--- src/rtl/parity_pkg.sv ---
// rtl/parity_pkg.sv - shared types and constants for the parity scheduler
package parity_pkg;

    typedef enum logic [1:0] {
        IDLE  = 2'd0,
        SHIFT = 2'd1,
        RESP  = 2'd2
    } state_t;

    localparam logic PAR_EVEN = 1'b0;
    localparam logic PAR_ODD  = 1'b1;

endpackage

--- src/rtl/parity_serial_engine.sv ---
// rtl/parity_serial_engine.sv - bit-serial parity accumulator, one data bit per shift
module parity_serial_engine
    import parity_pkg::*;
#(
    parameter int DATA_W = 8
) (
    input  logic              clk,
    input  logic              rst,
    input  logic              load,
    input  logic              shift,
    input  logic [DATA_W-1:0] load_data,
    output logic [DATA_W-1:0] data,
    output logic              acc,
    output logic              last
);

    localparam int BIT_W = (DATA_W > 1) ? $clog2(DATA_W) : 1;
    localparam int CNT_W = $clog2(DATA_W) + 1;

    logic [CNT_W-1:0] cnt;

    always_ff @(posedge clk or posedge rst) begin
        if (rst) begin
            data <= '0;
            cnt  <= '0;
            acc  <= PAR_EVEN;
        end else if (load) begin
            data <= load_data;
            cnt  <= '0;
            acc  <= PAR_EVEN;
        end else if (shift) begin
            acc <= acc ^ data[cnt[BIT_W-1:0]];
            cnt <= cnt + CNT_W'(1);
        end
    end

    // High while the final bit is being folded in; the FSM leaves SHIFT on it.
    assign last = (cnt == CNT_W'(DATA_W - 1));

endmodule

--- src/rtl/parity_sched.sv ---
// rtl/parity_sched.sv - round-robin scheduler sharing one serial parity engine
module parity_sched
    import parity_pkg::*;
#(
    parameter int N_REQ  = 4,
    parameter int DATA_W = 8
) (
    input  logic                      clk,
    input  logic                      rst,
    input  logic [N_REQ-1:0]          req_valid,
    input  logic [N_REQ*DATA_W-1:0]   req_data,
    output logic [N_REQ-1:0]          req_ready,
    output logic                      rsp_valid,
    input  logic                      rsp_ready,
    output logic [$clog2(N_REQ)-1:0]  rsp_id,
    output logic [DATA_W-1:0]         rsp_data,
    output logic                      rsp_parity,
    output logic                      busy
);

    localparam int ID_W = $clog2(N_REQ);

    state_t            state;
    state_t            next_state;
    logic [ID_W-1:0]   rr_ptr;
    logic [ID_W-1:0]   id_q;
    logic              grant_valid;
    logic [ID_W-1:0]   grant_id;
    logic [DATA_W-1:0] grant_data;
    logic              load;
    logic              shift;
    logic [DATA_W-1:0] eng_data;
    logic              eng_acc;
    logic              eng_last;

    function automatic logic [ID_W-1:0] wrap_idx(input logic [ID_W-1:0] base, input int offs);
        int s;
        s = int'(base) + offs;
        if (s >= N_REQ) s = s - N_REQ;
        return ID_W'(s);
    endfunction

    // First valid requester at or after rr_ptr, wrapping around.
    always_comb begin
        grant_valid = 1'b0;
        grant_id    = '0;
        for (int k = 0; k < N_REQ; k++) begin
            if (!grant_valid && req_valid[wrap_idx(rr_ptr, k)]) begin
                grant_valid = 1'b1;
                grant_id    = wrap_idx(rr_ptr, k);
            end
        end
    end

    assign grant_data = req_data[int'(grant_id)*DATA_W +: DATA_W];

    always_ff @(posedge clk or posedge rst) begin
        if (rst) begin
            state <= IDLE;
        end else begin
            state <= next_state;
        end
    end

    always_comb begin
        next_state = state;
        case (state)
            IDLE:    if (grant_valid) next_state = SHIFT;
            SHIFT:   if (eng_last)    next_state = RESP;
            RESP:    if (rsp_ready)   next_state = IDLE;
            default: next_state = IDLE;
        endcase
    end

    always_comb begin
        req_ready = '0;
        load      = 1'b0;
        shift     = 1'b0;
        rsp_valid = 1'b0;
        busy      = 1'b0;
        case (state)
            IDLE: begin
                load = grant_valid;
                if (grant_valid && !rst) req_ready[grant_id] = 1'b1;
            end
            SHIFT: begin
                shift = 1'b1;
                busy  = 1'b1;
            end
            RESP: begin
                rsp_valid = 1'b1;
                busy      = 1'b1;
            end
            default: ;
        endcase
    end

    always_ff @(posedge clk or posedge rst) begin
        if (rst) begin
            rr_ptr <= '0;
            id_q   <= '0;
        end else if (load) begin
            rr_ptr <= wrap_idx(grant_id, 1);
            id_q   <= grant_id;
        end
    end

    parity_serial_engine #(
        .DATA_W (DATA_W)
    ) u_engine (
        .clk       (clk),
        .rst       (rst),
        .load      (load),
        .shift     (shift),
        .load_data (grant_data),
        .data      (eng_data),
        .acc       (eng_acc),
        .last      (eng_last)
    );

    // Response fields read zero outside RESP; engine state is frozen in RESP.
    assign rsp_id     = rsp_valid ? id_q : '0;
    assign rsp_data   = rsp_valid ? eng_data : '0;
    assign rsp_parity = rsp_valid & eng_acc;

endmodule

--- config.mk ---
export PLATFORM = asap7
export DESIGN_NAME = parity_sched
export DESIGN_NICKNAME = d
export VERILOG_FILES = /design/src/rtl/parity_pkg.sv /design/src/rtl/parity_serial_engine.sv /design/src/rtl/parity_sched.sv
export SDC_FILE = /design/constraint.sdc
export NUM_CORES = 1
export LEC_CHECK = 0
export ABC_AREA = 0
export ABC_CLOCK_PERIOD_IN_PS = 645
export BUFFER_PORTS_ARGS = -buffer_cell BUFx2_ASAP7_75t_R
export CORE_UTILIZATION = 51
export CORNER = TC
export DETAILED_ROUTE_END_ITERATION = 12
export PLACE_DENSITY_LB_ADDON = 0.05
export SETUP_SLACK_MARGIN = 40.0
export SLEW_MARGIN = 30
export SYNTH_ARGS = -nofsm -noshare
export SYNTH_HDL_FRONTEND = slang
export SYNTH_HIERARCHICAL = 1
export SYNTH_MINIMUM_KEEP_SIZE = 0
export SYNTH_SLANG_ARGS = --single-unit
--- constraint.sdc ---
# times in ps, capacitances in fF
create_clock -name clk -period 645 [get_ports clk]
set_input_delay 64.5 -clock clk [delete_from_list [all_inputs] [get_ports clk]]
set_output_delay 64.5 -clock clk [all_outputs]
set_load 3 [all_outputs]
==> run_results.csv <==
group,metric,value,unit
route,route.m4.wl,49,um
pwr,power.density_cell_area,9110,nW/um2
worst_setup_path,required,581,ps
cts,clock_sinks,19,
route,remaining_drc_errors,0,
yosys,synthesis.area_per_instance,0.128,um2
cts,cts.hold.buffers_added,0,
sta,fmax,2480,MHz
global_route,gr-usage-m2,15.3,%
worst_setup_path,path_delay_family,"simple AND/OR/NAND/NOR gates",
sta,timing.setup.tns,0,ps
floorplan,placement_rows,24,
placement,detailed_place_hpwl,367,um
yosys,synthesis.instances,184,
sta,finalSetupViolations,0,
sta,slew_viol_final,0,
sta,min_period_over_period,62.4,%
route,drt-vias-per-instance,6.12,
placement,placement.io_buffers,55,
yosys,netlist-cell-type-count,28,
worst_setup_path,critical_path_endpoint_category,"primary output",
cts,cts_repair_resize_count,0,
floorplan,dieArea,77.2,um2
cells_and_area,layout_commonest_cell,"BUFx2",
floorplan,io-pin-count,56,
cts,cts_inserted_buffers,3,
cts,clkTransAtPathRegs,31,ps
worst_setup_path,arrival,338,ps
worst_setup_path,critPathMaxStageDelay,104,ps
route,drt_pre_antenna_iters,4,
route,length_of_routed_wiring_on_m2,174,um
global_route,grt_pass1_vias,1745,
pwr,leakage,20.6,nW
route,detail-route-antenna-nets,0,
floorplan,die_height,8.79,um
yosys,synth.yosys.seq_area_share,30.6,%
global_route,grt_first_pass_wirelength,746,um
min_path,hold_path_class,"in -> async",
worst_setup_path,timing.critical_path.fanout_max,14,
global_route,global_routing_m3_resource_utilization,13.5,%
floorplan,chipWidth,8.79,um
worst_setup_path,critical_path_buf_inv_count,2,
cells_and_area,layout-drive-gt1-share,51.4,%
worst_setup_path,path_cells,"AND3x1, INVx1, OR3x1, NOR2x1, BUFx2",
pwr,vdd_ir_drop_max,1.57,mV
cts,cts_tree,"built",
global_route,grt_start_max_net_pins,20,
sta,worstMarginPinSlew,128,ps
cells_and_area,num-fill-cells,258,
yosys,synthesis.area,23.5,um2
status,status,"finished clean",
route,detailroute.wirelength.m3,198,um
global_route,gr-total-overflow,0,
global_route,grt_use_m4,3.97,%
floorplan,start_util,53.7,%
cts,cts.repair_timing.setup_buffer_count,0,
worst_setup_path,start_kind,"register",
sta,max-slew-margin-rel,59.9,%
global_route,global_route.peak_usage_layer,"M2",
cells_and_area,layout.cells.most_common_list,"BUFx2, INVx1, AND2x2, DFFASRHQNx1, TIEHIx1",
sta,final.setup_skew,3.81,ps
cts,clkLatencyLatePin,45,ps
cells_and_area,area_growth_synth_to_finish,23.4,%
cts,cts-root-buf,"BUFx2",
route,routed-via-count,1829,
worst_setup_path,worstSetupPathType,"reg -> out",
sta,final_period_minus_worst_setup_slack,402,ps
yosys,synth_seq_cells,19,
cells_and_area,post-route-cell-area,29.0,um2
floorplan,core_area,43.7,um2
route,detail_route.wl_per_cell,1.49,um
cells_and_area,layout.nets,291,
cts,cts-root-to-sink-buffers,2,
yosys,number_of_warnings_issued_by_yosys,33,
route,postRouteWirelength,446,um
route,drt_iter0_drc,38,
placement,place.gp.congestion,0.533,
cells_and_area,antenna_cell_count,0,
sta,final_hold_viol_count,0,
global_route,grtUsageTotal,7.33,%
cts,cts-htree-levels,1,
sta,grt_setup_unrepaired,"false",
placement,placed_cell_area,28.7,um2
flow_run,max-cap-violations,0,
worst_setup_path,worst_path_max_delay_cell,"DFFASRHQNx1",
[final cells by class]
type / count / area (um2) / share of cell area [%]
timing repair buffer: 55 / 4.01 / 13.8
sequential: 19 / 7.20 / 24.8
inverter: 26 / 1.17 / 4.02
tap: 48 / 1.40 / 4.83
clock buffer: 4 / 0.292 / 1.01
tie: 19 / 0.831 / 2.87
multi-input combinational: 128 / 14.1 / 48.6
[cell usage after synthesis]
| master | n | area (um2) |
|---|---|---|
| INVx1 | 24 | 1.05 |
| AND2x2 | 23 | 2.01 |
| DFFASRHQNx1 | 19 | 7.20 |
| AND3x1 | 15 | 1.31 |
| NAND2x1 | 15 | 1.31 |
| OA21x2 | 14 | 1.43 |
| OA211x2 | 12 | 1.40 |
| OA31x2 | 8 | 1.75 |
| AO221x1 | 7 | 1.02 |
| AO21x1 | 6 | 0.525 |
| BUFx2 | 5 | 0.365 |
| NOR2x1 | 5 | 0.437 |
| BUFx6f | 4 | 0.583 |
| XNOR2x2 | 4 | 0.642 |
| OAI21x1 | 3 | 0.350 |
| OR3x1 | 3 | 0.262 |
| AND4x1 | 2 | 0.204 |
| AO221x2 | 2 | 0.321 |
| INVx2 | 2 | 0.117 |
| OR2x2 | 2 | 0.175 |
| TIEHIx1 | 2 | 0.0875 |
| AND2x4 | 1 | 0.146 |
| AND3x2 | 1 | 0.102 |
| AO22x1 | 1 | 0.131 |
| AOI211x1 | 1 | 0.175 |
| AOI21x1 | 1 | 0.117 |
| NOR3x1 | 1 | 0.160 |
| OR4x2 | 1 | 0.117 |
[per-stage QoR]
step	setup slack [ps]	utilization, %	power [mW]	std cells	hold WS (ps)
final	243	66.3	0.264	299	28.7
after global routing	228	66.3	0.275	299	28.3
after CTS	241	66.3	0.265	299	27.6
after detailed placement	295	65.6	0.249	295	57.4
after global placement	299	65.6	0.248	295	57.3
after floorplan	340	-	0.237	201	55.0
[state kept, by name, summed over array words and instances (netlist names)]
| signal | flops |
|---|---|
| u_engine/data | 8 |
| rr_ptr | 2 |
| state | 2 |
| id_q | 2 |
| u_engine/cnt | 4 |
| u_engine/acc | 1 |
[report_power, final]
group / internal [mW] / switching [mW] / leakage [nW]
sequential: 0.0616 / 0.0222 / 3.45
clock: 0.00634 / 0.0101 / 0.273
combinational: 0.0890 / 0.0750 / 16.8
[logic make-up (layout without fill, tap and decap cells)]
kind of cell,count (synthesis),in the layout,share of synthesized area [%]
other,2,19,0.372
flip-flops,19,19,30.6
XOR/XNOR,4,4,2.73
AO/OA/AOI/OAI,55,55,30.7
buffers and inverters,35,85,9.00
AND/OR/NAND/NOR,69,69,26.6
[worst paths after layout]
check,start,endpoint,slack (ps),cells after the start
max,state[0],req_ready[2],243,5
min,rst,rr_ptr[0],29,2
max reg2reg,rr_ptr[1],u_engine/data[3],314,5
min reg2reg,id_q[0],id_q[0],57,1
max in group asynchronous,rst,u_engine/data[2],576,2
min in group clk,rsp_ready,state[1],38,3
[per-layer routing]
| layer | part of all wire [%] | up-vias |
|---|---|---|
| M1 | - | 750 |
| M2 | 39 | 960 |
| M3 | 44 | 93 |
| M4 | 11 | 26 |
| M5 | 5.4 | 0 |
| M6 | 0 | 0 |
| M7 | 0 | - |
No activity file was read; power rests on OpenSTA's default activity.
